[src/rtl/query_feeder_pkg.sv]
// Shared definitions for the query feeder: default length width, FSM states
// and the 3-bit valid+code symbol handed to the Buffer.
package query_feeder_pkg;

    localparam int unsigned QUERY_LEN_BIT = 10;

    typedef enum logic [1:0] {
        ST_IDLE  = 2'd0,
        ST_POUR  = 2'd1,
        ST_FLUSH = 2'd2,
        ST_WAIT  = 2'd3
    } state_e;

    typedef struct packed {
        logic       valid;
        logic [1:0] code;
    } sym_t;

    function automatic sym_t make_sym(input logic [1:0] code);
        sym_t s;
        s.valid = 1'b1;
        s.code  = code;
        return s;
    endfunction

endpackage

[src/rtl/query_feeder.sv]
// Streams a query of len symbols from query memory into the Buffer, then lets
// the Buffer append its end marker and waits until the PE array drains it all.
module query_feeder
    import query_feeder_pkg::*;
#(
    parameter int unsigned QLEN_BIT = QUERY_LEN_BIT
) (
    input  logic                clk,
    input  logic                rst_n,
    input  logic                start_i,
    input  logic [QLEN_BIT-1:0] len_i,
    output logic                rd_en_o,
    output logic [QLEN_BIT-1:0] addr_o,
    input  logic [1:0]          rd_data_i,
    output logic [2:0]          q_o,
    output logic                pouring_o,
    input  logic                full_i,
    input  logic                ready_one_i,
    input  logic                pe_req_i,
    output logic                update_o,
    output logic                busy_o,
    output logic                done_o
);

    localparam int unsigned CW = QLEN_BIT + 1;

    state_e        state_q, state_d;
    logic [CW-1:0] len_q, len_d;
    logic [CW-1:0] rd_cnt_q, rd_cnt_d;
    logic [CW-1:0] rx_cnt_q, rx_cnt_d;
    logic [CW-1:0] tx_cnt_q, tx_cnt_d;
    logic          inflight_q, inflight_d;
    sym_t          hold_q, hold_d;
    logic          done_q, done_d;

    logic          accept;
    logic          pour;
    logic          start_ok;
    logic          len_zero;
    logic          tx_done;
    logic          present_hold;
    logic          present_rd;
    sym_t          q_sym;

    assign update_o  = pe_req_i & ready_one_i;
    assign accept    = ~full_i | update_o;
    assign pour      = (state_q == ST_POUR);
    assign start_ok  = (state_q == ST_IDLE) & start_i;
    assign len_zero  = (len_i == '0);
    assign tx_done   = (tx_cnt_q == len_q + CW'(1));

    assign q_o       = q_sym;
    assign addr_o    = rd_cnt_q[QLEN_BIT-1:0];
    assign pouring_o = pour;
    assign busy_o    = (state_q != ST_IDLE);
    assign done_o    = done_q;

    always_ff @(posedge clk or negedge rst_n) begin
        if (!rst_n) begin
            state_q    <= ST_IDLE;
            len_q      <= '0;
            rd_cnt_q   <= '0;
            rx_cnt_q   <= '0;
            tx_cnt_q   <= '0;
            inflight_q <= 1'b0;
            hold_q     <= '0;
            done_q     <= 1'b0;
        end else begin
            state_q    <= state_d;
            len_q      <= len_d;
            rd_cnt_q   <= rd_cnt_d;
            rx_cnt_q   <= rx_cnt_d;
            tx_cnt_q   <= tx_cnt_d;
            inflight_q <= inflight_d;
            hold_q     <= hold_d;
            done_q     <= done_d;
        end
    end

    always_comb begin
        state_d = state_q;
        case (state_q)
            ST_IDLE:  if (start_ok && !len_zero) state_d = ST_POUR;
            ST_POUR:  if (rx_cnt_q == len_q) state_d = ST_FLUSH;
            ST_FLUSH: state_d = ST_WAIT;
            ST_WAIT:  if (tx_done) state_d = ST_IDLE;
            default:  state_d = ST_IDLE;
        endcase
    end

    always_comb begin
        // Held symbol always goes first; fresh read data only when hold is empty.
        present_hold = pour & hold_q.valid & accept;
        present_rd   = pour & inflight_q & ~hold_q.valid & accept;

        q_sym = '0;
        if (present_hold)
            q_sym = hold_q;
        else if (present_rd)
            q_sym = make_sym(rd_data_i);

        // An in-flight read is consumed this cycle whenever accept is high and
        // hold is empty, so a back-to-back read is safe under the same terms.
        rd_en_o = pour & ~hold_q.valid & accept & (rd_cnt_q < len_q);

        len_d      = len_q;
        rd_cnt_d   = rd_cnt_q + CW'(rd_en_o);
        rx_cnt_d   = rx_cnt_q + CW'(present_hold | present_rd);
        tx_cnt_d   = tx_cnt_q + CW'(update_o);
        inflight_d = rd_en_o;

        hold_d = hold_q;
        if (present_hold)
            hold_d = '0;
        else if (pour && inflight_q && !accept)
            hold_d = make_sym(rd_data_i);

        done_d = (start_ok & len_zero) | ((state_q == ST_WAIT) & tx_done);

        if (start_ok && !len_zero) begin
            len_d      = CW'(len_i);
            rd_cnt_d   = '0;
            rx_cnt_d   = '0;
            tx_cnt_d   = '0;
            inflight_d = 1'b0;
            hold_d     = '0;
        end
    end

endmodule
[config.mk]
export PLATFORM = ihp-sg13g2
export DESIGN_NAME = query_feeder
export DESIGN_NICKNAME = d
export VERILOG_FILES = /design/src/rtl/query_feeder_pkg.sv /design/src/rtl/query_feeder.sv
export SDC_FILE = /design/constraint.sdc
export NUM_CORES = 1
export LEC_CHECK = 0
export BUFFER_PORTS_ARGS = -buffer_cell sg13g2_buf_4
export CAP_MARGIN = 0
export CORE_MARGIN = 17
export CORE_UTILIZATION = 60
export CTS_BUF_LIST = sg13g2_buf_2
export DETAILED_ROUTE_END_ITERATION = 12
export PLACE_DENSITY_LB_ADDON = 0.2
export RECOVER_POWER = 25
export SLEW_MARGIN = 10
export SYNTH_ARGS = -nofsm -noshare
export SYNTH_HDL_FRONTEND = slang
export SYNTH_SLANG_ARGS = --single-unit
[constraint.sdc]
create_clock -name clk -period 1.7 [get_ports clk]
set_input_delay 0.085 -clock clk [delete_from_list [all_inputs] [get_ports clk]]
set_output_delay 0.085 -clock clk [all_outputs]
set_load 0.03 [all_outputs]
==> run_results.csv, run 1 <==
group,metric,value,unit
timing,hold_viol_final,0,
timing,period_needed,1560,ps
timing,tns,0,ps
cells_and_area,drive_above_1_share,13.7,%
grt,grt_first_pass_wirelength,15.8,mm
floorplan,die_w,128,um
routing,route.antenna.remaining_nets,0,
timing,max_slew_margin,83.1,%
timing,fin_hold_ws,63.0,ps
power_and_ir_drop,p_per_area,690,mW/mm^2
setup_path,cp-start-kind,"flop",
routing,wl_per_cell,25.4,um
synth,syn_inst,329,
setup_path,rr_worst_depth,8,
setup_path,crit_required,1620,ps
setup_path,worst_setup_path_end_kind,"primary output",
setup_path,crit-reg2reg-launch,"state_q[1]",
synth,synth_cell_type_count,31,
timing,fmax,643,MHz
place,place_congestion,0.486,
place,dp_cells,365,
power_and_ir_drop,peakVddDrop,6.99,mV
setup_path,path_cells,"inv_2 > a221oi_1 > and2_1 > a221oi_1 > buf_2 > buf_1 > nor2_1 > buf_4",
setup_path,cpMostUsedCell,"a221oi_1",
synth,synthesis.area,0.00530,mm^2
cells_and_area,final_nets,415,
hold_path,min_path_type,"primary input to flop",
clock_network,htree_levels,3,
cells_and_area,layout_commonest_cell,"dfrbpq_1",
setup_path,cp.arrival,1470,ps
routing,drcViolationCount,0,
timing,fanout_violations,0,
setup_path,crit_path_start,"len_q[2]",
synth,yosys_register_bits,50,
place,io_buffer_count,35,
routing,wl,10.2,mm
floorplan,rows,24,
floorplan,start_util,62.4,%
floorplan,io_pins,36,
outcome,outcome,"finished, final reports clean",
routing,viasPerCell,6.33,
synth,synth_compound_area_share,8.69,%
grt,gr-usage-all-layers,8.59,%
floorplan,dieArea,0.0164,mm^2
synth,ys_seq_area_share,46.2,%
run,cap_violations,0,
clock_network,clkLatencyLatePin,270,ps
timing,worst_slew_pin_slew,423,ps
clock_network,clk_path_buf_depth,2,
timing,rsz0062_at_grt,"false",
floorplan,n_tap_cell,0,
grt,grt_max_degree,9,
hold_path,holdCritStartpoint,"start_i",
timing,fin_worst_skew,15.2,ps
routing,firstDrtPassIters,4,
grt,antenna_found_initial,0,
setup_path,cp_slowest_cell,"dfrbpq_1",
cells_and_area,final_cells,401,
clock_network,numCtsBuffers,9,
synth,yosysWarnings,1,
cells_and_area,final_cell_mix,"47 x dfrbpq_1, 39 x nor2_1, 33 x buf_4",
clock_network,cts_root_buf,"buf_2",
setup_path,path_class,"flop to primary output",
timing,slew_violations,0,
timing,finalWorstSetupSlack,144,ps
timing,setup_viol_count_final,0,
cells_and_area,synthToLayoutAreaGrowth,16.3,%
routing,drtIter0Drc,217,
power_and_ir_drop,leakage,0.182,uW
synth,synth_xor_area_share,10.4,%
routing,vias,2538,
cells_and_area,diodes,0,
grt,grt_pass1_vias,2497,
timing,timing.final.crit_share,91.6,%
setup_path,crit_fanout,7,
synth,synth.area.mux_share,5.14,%
synth,syn_nets,347,
place,dpl.hpwl,7.35,mm
floorplan,die_y,128,um
clock_network,cts_tree,"done",
clock_network,path_clk_slew,80,ps
setup_path,max_stage_delay,260,ps
clock_network,cts.sinks,50,
hold_path,worstHoldPathCells,3,
synth,synth-simple-area-share,24.6,%
grt,globalRouteOverflowTotal,0,
place,post-place-ws,246,ps
floorplan,core,0.00849,mm^2
synth,synth.avg_cell_area,16.1,um^2
synth,synth_comb_area_leader,"simple AND/OR/NAND/NOR gates",
[final timing paths]
path	endpoint	slack, ps
max	rd_en_o	140
min	done_o	60
max reg2reg	rd_cnt_q[9]	160
min reg2reg	rd_cnt_q[10]	310
max in group asynchronous	hold_q[1]	600
min in group asynchronous	rd_cnt_q[3]	420
[final cells by class]
cell class                      instances  area [um^2]
Clock inverter                          6         32.7
Sequential cell                        50         2450
Timing Repair Buffer                   78          913
Clock buffer                            9         81.6
Multi-Input combinational cell        242         2590
Fill cell                             391         2330
Inverter                               16         88.9
[registers in the layout (all words and copies together), names as in the netlist]
| signal | count |
|---|---|
| done_o | 1 |
| hold_q | 3 |
| inflight_q | 1 |
| len_q | 10 |
| rd_cnt_q | 11 |
| rx_cnt_q | 11 |
| state_q | 2 |
| tx_cnt_q | 11 |
[worst max-delay path: cells and delay by family (launching register included)]
kind | cells | cell delay, ps
flops | 1 | 260
buf+inv | 4 | 470
compound gates | 2 | 210
simple gates | 2 | 260
[synthesized netlist by cell type, drive strengths merged]
cell	n	area share, %
and4	4	1.1
dfrbpq	50	46
and2	8	1.4
xnor2	12	3.3
a22oi	5	1.0
nand2	23	3.3
nor2b	11	1.9
a21oi	7	1.2
nand4	12	2.5
nor4	6	1.4
inv	16	1.6
nor3	7	1.2
nor2	39	5.3
mux2	15	5.1
nand3	13	2.2
and3	2	0.48
or3	4	0.96
nand2b	12	2.2
a21o	7	1.7
o21ai	23	3.9
buf	21	3.3
a221oi	3	0.82
nand3b	2	0.48
or4	1	0.27
xor2	26	7.1
[power by group]
part / internal [uW] / switching, uW / total, uW
Sequential: 2060 / 331 / 2390
Combinational: 729 / 742 / 1470
Clock: 116 / 271 / 387
Total: 2910 / 1340 / 4250
[repair_timing]
item | CTS | global route
setup buffers | 0 | 10
hold endpoints to repair | 10 | 3
hold buffers | 8 | 3
setup endpoints to repair | 0 | 1
gates resized for setup | 0 | 5
[logic make-up after synthesis]
family	count (synthesis)
AND/OR/NAND/NOR	144
buffers and inverters	37
XOR/XNOR	38
multiplexers	15
flip-flops	50
AO/OA/AOI/OAI	45
[routing by layer]
metal   global-route usage (%)  wire [um]
Metal3                    13.2       4410
Metal4                       0        468
Metal5                       0          0
Metal2                    22.2       5300
[through the flow]
step / cell area (um^2) / util, % / power, uW
4_1_cts: 6050 / 71.2 / 4190
3_3_place_gp: 5800 / 68.3 / 3780
5_1_grt: 6160 / 72.6 / 4460
6_report: 6160 / 72.6 / 4250
2_1_floorplan: 5300 / - / 3380
3_5_place_dp: 5800 / 68.3 / 3820
Note: power is estimated with default switching activity, not from simulation.
==> run 2: changes to the inputs <==
--- a/config.mk
+++ b/config.mk
@@ -7,12 +7,15 @@
 export LEC_CHECK = 0
 export BUFFER_PORTS_ARGS = -buffer_cell sg13g2_buf_4
 export CAP_MARGIN = 0
+export CELL_PAD_IN_SITES_DETAIL_PLACEMENT = 1
+export CELL_PAD_IN_SITES_GLOBAL_PLACEMENT = 1
 export CORE_MARGIN = 17
-export CORE_UTILIZATION = 60
+export CORE_UTILIZATION = 48
 export CTS_BUF_LIST = sg13g2_buf_2
 export DETAILED_ROUTE_END_ITERATION = 12
 export PLACE_DENSITY_LB_ADDON = 0.2
 export RECOVER_POWER = 25
+export SKIP_CTS_REPAIR_TIMING = 1
 export SLEW_MARGIN = 10
 export SYNTH_ARGS = -nofsm -noshare
 export SYNTH_HDL_FRONTEND = slang
==> run 2 against run 1 <==
Net effect: clock power decreased by 2%; first-iteration DRC count decreased by 47%; largest power group unchanged; utilization decreased by 15 points; critical endpoint unchanged; routed wire length increased by 6.5%; highest routed layer unchanged; non-clock buffer count unchanged; critical path depth decreased by 1; fmax increased by 1.3%; sequential power about the same.
==> run_results.csv, run 2 (same netlist as run 1, synthesis figures left out) <==
group,metric,value,unit
outcome,outcome,"finished, final reports clean",
routing,wl,10.8,mm
place,post-place-ws,126,ps
setup_path,crit-reg2reg-launch,"len_q[1]",
timing,timing.final.crit_share,90.4,%
grt,grt_pass1_vias,2592,
run,cap_violations,0,
setup_path,crit_path_start,"state_q[1]",
clock_network,path_clk_slew,80,ps
cells_and_area,diodes,0,
clock_network,clkLatencyLatePin,270,ps
floorplan,n_tap_cell,0,
cells_and_area,final_nets,415,
timing,slew_violations,0,
timing,period_needed,1540,ps
floorplan,dieArea,0.0193,mm^2
routing,wl_per_cell,27.0,um
hold_path,holdCritStartpoint,"start_i",
timing,fanout_violations,0,
place,dpl.hpwl,8.15,mm
place,io_buffer_count,35,
setup_path,r2r_end,"rd_cnt_q[9]",
timing,worst_slew_pin_slew,354,ps
timing,fin_worst_skew,12.0,ps
cells_and_area,layout_commonest_cell,"dfrbpq_1",
clock_network,cts.sinks,50,
routing,drcViolationCount,0,
clock_network,htree_levels,3,
floorplan,io_pins,36,
setup_path,rrSetupSlack,180,ps
timing,finalWorstSetupSlack,163,ps
cells_and_area,drive_above_1_share,12.7,%
setup_path,cp-start-kind,"flop",
setup_path,worst_setup_path_end_kind,"primary output",
clock_network,numCtsBuffers,9,
floorplan,start_util,49.6,%
setup_path,crit_required,1620,ps
cells_and_area,synthToLayoutAreaGrowth,16.4,%
grt,grt_max_degree,9,
hold_path,min_path_type,"primary input to flop",
floorplan,core,0.0107,mm^2
clock_network,clk_path_buf_depth,2,
grt,globalRouteOverflowTotal,0,
floorplan,die_y,139,um
setup_path,crit_path_end,"rd_en_o",
power_and_ir_drop,p_per_area,689,mW/mm^2
clock_network,cts_root_buf,"buf_2",
floorplan,rows,27,
routing,wl_metal3,4.68,mm
timing,tns,0,ps
routing,viasPerCell,6.15,
place,place_congestion,0.495,
setup_path,path_class,"flop to primary output",
routing,vias,2465,
grt,grt_first_pass_wirelength,16.9,mm
routing,firstDrtPassIters,4,
setup_path,crit_fanout,7,
timing,setup_viol_count_final,0,
floorplan,die_w,139,um
routing,dr_wl_metal4,131,um
routing,drtIter0Drc,114,
timing,hold_viol_final,0,
clock_network,cts_tree,"done",
grt,antenna_found_initial,0,
routing,wl_metal2,6.03,mm
power_and_ir_drop,leakage,0.275,uW
cells_and_area,reg.largest.list,"rd_cnt_q (11), rx_cnt_q (11), tx_cnt_q (11)",
grt,gr-usage-all-layers,7.77,%
setup_path,cp.arrival,1450,ps
timing,max_slew_margin,85.9,%
routing,route.antenna.remaining_nets,0,
timing,fmax,651,MHz
setup_path,rr_worst_depth,9,
cells_and_area,final_cell_mix,"50 x dfrbpq_1, 39 x nor2_1, 33 x buf_4",
power_and_ir_drop,peakVddDrop,20.3,mV
-- run 2: changes by cell type in the layout (fill, tap and decap cells not counted) --
cell      previous run  this run
buf_2               13        12
buf_8                0         1
dfrbpq_1            47        50
dfrbpq_2             3         0
inv_1               21        22
inv_2                1         0
-- run 2: layout make-up --
type | count | area [um^2]
Multi-Input combinational cell | 242 | 2590
Timing Repair Buffer | 78 | 927
Clock buffer | 9 | 81.6
Clock inverter | 6 | 32.7
Sequential cell | 50 | 2450
Inverter | 16 | 87.1
Fill cell | 719 | 4510
-- run 2: where the power goes --
part / switching [uW] / internal, uW / total [uW]
combinational: 739 / 740 / 1480
clock: 265 / 116 / 381
sequential: 334 / 2050 / 2390
total: 1340 / 2910 / 4250
-- run 2: stage by stage --
| stage | hold WS, ps | instance area, um^2 | utilization [%] | cells | power [uW] |
|---|---|---|---|---|---|
| 5_1_grt | 19.4 | 6170 | 57.8 | 401 | 4500 |
| 2_1_floorplan | 181 | 5300 | - | 329 | 3380 |
| 4_1_cts | -56.2 | 5910 | 55.4 | 378 | 4210 |
| 3_3_place_gp | 252 | 5800 | 54.3 | 363 | 3800 |
| 6_report | 54.8 | 6170 | 57.8 | 401 | 4250 |
| 3_5_place_dp | 257 | 5800 | 54.3 | 363 | 3840 |
-- run 2: per-layer routing --
layer   up-vias  share of wire [%]  track usage [%]
Metal1     1294                  -                -
Metal2     1143                 56             19.9
Metal3       28                 43             12.1
Metal4        0                1.2                0
Metal5        -                  0                0
-- run 2: how the worst min path moves through the flow --
stage | cells past startpoint | end
floorplan | 0 | done_o
global placement | 3 | len_q[6]
detailed placement | 3 | len_q[5]
CTS | 3 | len_q[5]
global route | 3 | done_o
finish | 3 | done_o
-- run 2: worst max-delay path, cell delays in order, from the launching register on --
cell and delay [ps]:
dfrbpq_1 230, nand2b_2 150, a21o_2 180, nor4_2 170, buf_8 120, nand2_2 60, nor2_1 130, buf_4 150
==> run 3: changes to the inputs <==
--- a/config.mk
+++ b/config.mk
@@ -5,7 +5,7 @@
 export SDC_FILE = /design/constraint.sdc
 export NUM_CORES = 1
 export LEC_CHECK = 0
-export BUFFER_PORTS_ARGS = -buffer_cell sg13g2_buf_4
+export BUFFER_PORTS_ARGS = -buffer_cell sg13g2_buf_2
 export CAP_MARGIN = 0
 export CELL_PAD_IN_SITES_DETAIL_PLACEMENT = 1
 export CELL_PAD_IN_SITES_GLOBAL_PLACEMENT = 1
@@ -20,3 +20,4 @@
 export SYNTH_ARGS = -nofsm -noshare
 export SYNTH_HDL_FRONTEND = slang
 export SYNTH_SLANG_ARGS = --single-unit
+export TNS_END_PERCENT = 5
==> run 3 against run 2 <==
Net effect: total power shrank 1.8%; die area unchanged; first-iteration DRC count increased by 56%; worst setup slack got worse by 46 ps; sequential cell count unchanged; design area is 3.4% lower; via count increased by 0.12%; clock power about the same; clock-buffer cell count did not move; sequential power barely moved; sequential share of layout area rose by 1.4 points.
==> run_results.csv, run 3 (same netlist as run 1, synthesis figures left out) <==
group,metric,value,unit
grt,gr-usage-all-layers,7.91,%
floorplan,start_util,49.6,%
timing,setup_viol_count_final,0,
floorplan,rows,27,
hold_path,min_path_type,"primary input to flop",
grt,globalRouteOverflowTotal,0,
hold_path,worstHoldPathCells,3,
hold_path,hold_path_end,"done_o",
floorplan,n_tap_cell,0,
power_and_ir_drop,peakVddDrop,4.83,mV
hold_path,holdCritStartpoint,"start_i",
power_and_ir_drop,leakage,0.283,uW
grt,grt_first_pass_wirelength,17.3,mm
grt,antenna_found_initial,0,
cells_and_area,final_cell_mix,"50 x dfrbpq_1, 41 x buf_2, 38 x nor2_1",
floorplan,core,0.0107,mm^2
setup_path,worst_setup_path_end_kind,"primary output",
setup_path,r2r_end,"rd_cnt_q[9]",
routing,wl,11.0,mm
clock_network,clkLatencyLatePin,280,ps
floorplan,die_y,139,um
routing,drtIter0Drc,178,
routing,route.antenna.remaining_nets,0,
setup_path,rrSetupSlack,160,ps
timing,tns,0,ps
place,dpl.hpwl,8.26,mm
cells_and_area,diodes,0,
clock_network,cts_root_buf,"buf_2",
timing,period_needed,1580,ps
routing,firstDrtPassIters,4,
power_and_ir_drop,p_per_area,700,mW/mm^2
cells_and_area,drive_above_1_share,11.8,%
setup_path,crit_required,1620,ps
setup_path,crit_fanout,7,
timing,slew_violations,0,
floorplan,dieArea,0.0193,mm^2
run,cap_violations,0,
timing,timing.final.crit_share,93.1,%
clock_network,path_clk_slew,80,ps
timing,fin_worst_skew,11.2,ps
setup_path,crit_path_start,"len_q[0]",
timing,worst_slew_pin_slew,395,ps
timing,hold_viol_final,0,
clock_network,htree_levels,3,
place,place_area,0.00558,mm^2
routing,drcViolationCount,0,
setup_path,cp.arrival,1500,ps
clock_network,cts_tree,"done",
place,place_congestion,0.505,
clock_network,numCtsBuffers,9,
power_and_ir_drop,total_power,4170,uW
setup_path,cp-start-kind,"flop",
timing,fmax,632,MHz
clock_network,clk_path_buf_depth,2,
cells_and_area,layout_commonest_cell,"dfrbpq_1",
floorplan,die_w,139,um
grt,grt_max_degree,9,
cells_and_area,final_nets,414,
floorplan,io_pins,36,
timing,fanout_violations,0,
cells_and_area,reg.largest.list,"rd_cnt_q (11), rx_cnt_q (11), tx_cnt_q (11)",
routing,wl_per_cell,27.5,um
grt,grt_pass1_vias,2567,
cells_and_area,final_cell_area,0.00596,mm^2
routing,viasPerCell,6.17,
outcome,outcome,"finished, final reports clean",
timing,fin_hold_ws,77.1,ps
cells_and_area,synthToLayoutAreaGrowth,12.5,%
place,io_buffer_count,35,
setup_path,path_class,"flop to primary output",
cells_and_area,fin_util,55.8,%
clock_network,cts.sinks,50,
setup_path,rr_worst_depth,7,
setup_path,crit-reg2reg-launch,"len_q[0]",
routing,vias,2468,
timing,max_slew_margin,84.2,%
## run 3: routing by layer
layer	GRT usage [%]	wire (um)
Metal2	20.6	6120
Metal3	11.9	4690
Metal4	0.216	189
Metal5	0	0
## run 3: per-stage QoR
step | setup WS [ps] | instances
after detailed placement | 160 | 362
after global routing | -59.7 | 400
after floorplan | 332 | 329
after global placement | 256 | 362
final | 117 | 400
after CTS | -3.15 | 377
## run 3: area by class of cell
cell class / count / area (um^2)
Clock buffer: 9 / 81.6
Clock inverter: 6 / 32.7
Fill cell: 721 / 4720
Inverter: 16 / 87.1
Multi-Input combinational cell: 242 / 2590
Sequential cell: 50 / 2450
Timing Repair Buffer: 77 / 717
## run 3: worst max-delay path, stage by stage, from the launching register on
cell	delay (ps)
dfrbpq_1	280
nand2_2	110
o21ai_1	80
a21o_1	130
a221oi_1	350
nor2_2	140
buf_2	140
## run 3: power by group
group	switching, uW	total, uW	internal (uW)
sequential	326	2380	2050
combinational	749	1410	664
clock	263	379	116
total	1340	4170	2830
## run 3: worst max-delay path by stage
stage,end,depth (start not counted)
after floorplan,rd_cnt_q[0],6
after global placement,rd_cnt_q[9],7
after detailed placement,rd_cnt_q[9],7
after CTS,rd_en_o,6
after global routing,rd_en_o,6
final,rd_en_o,6
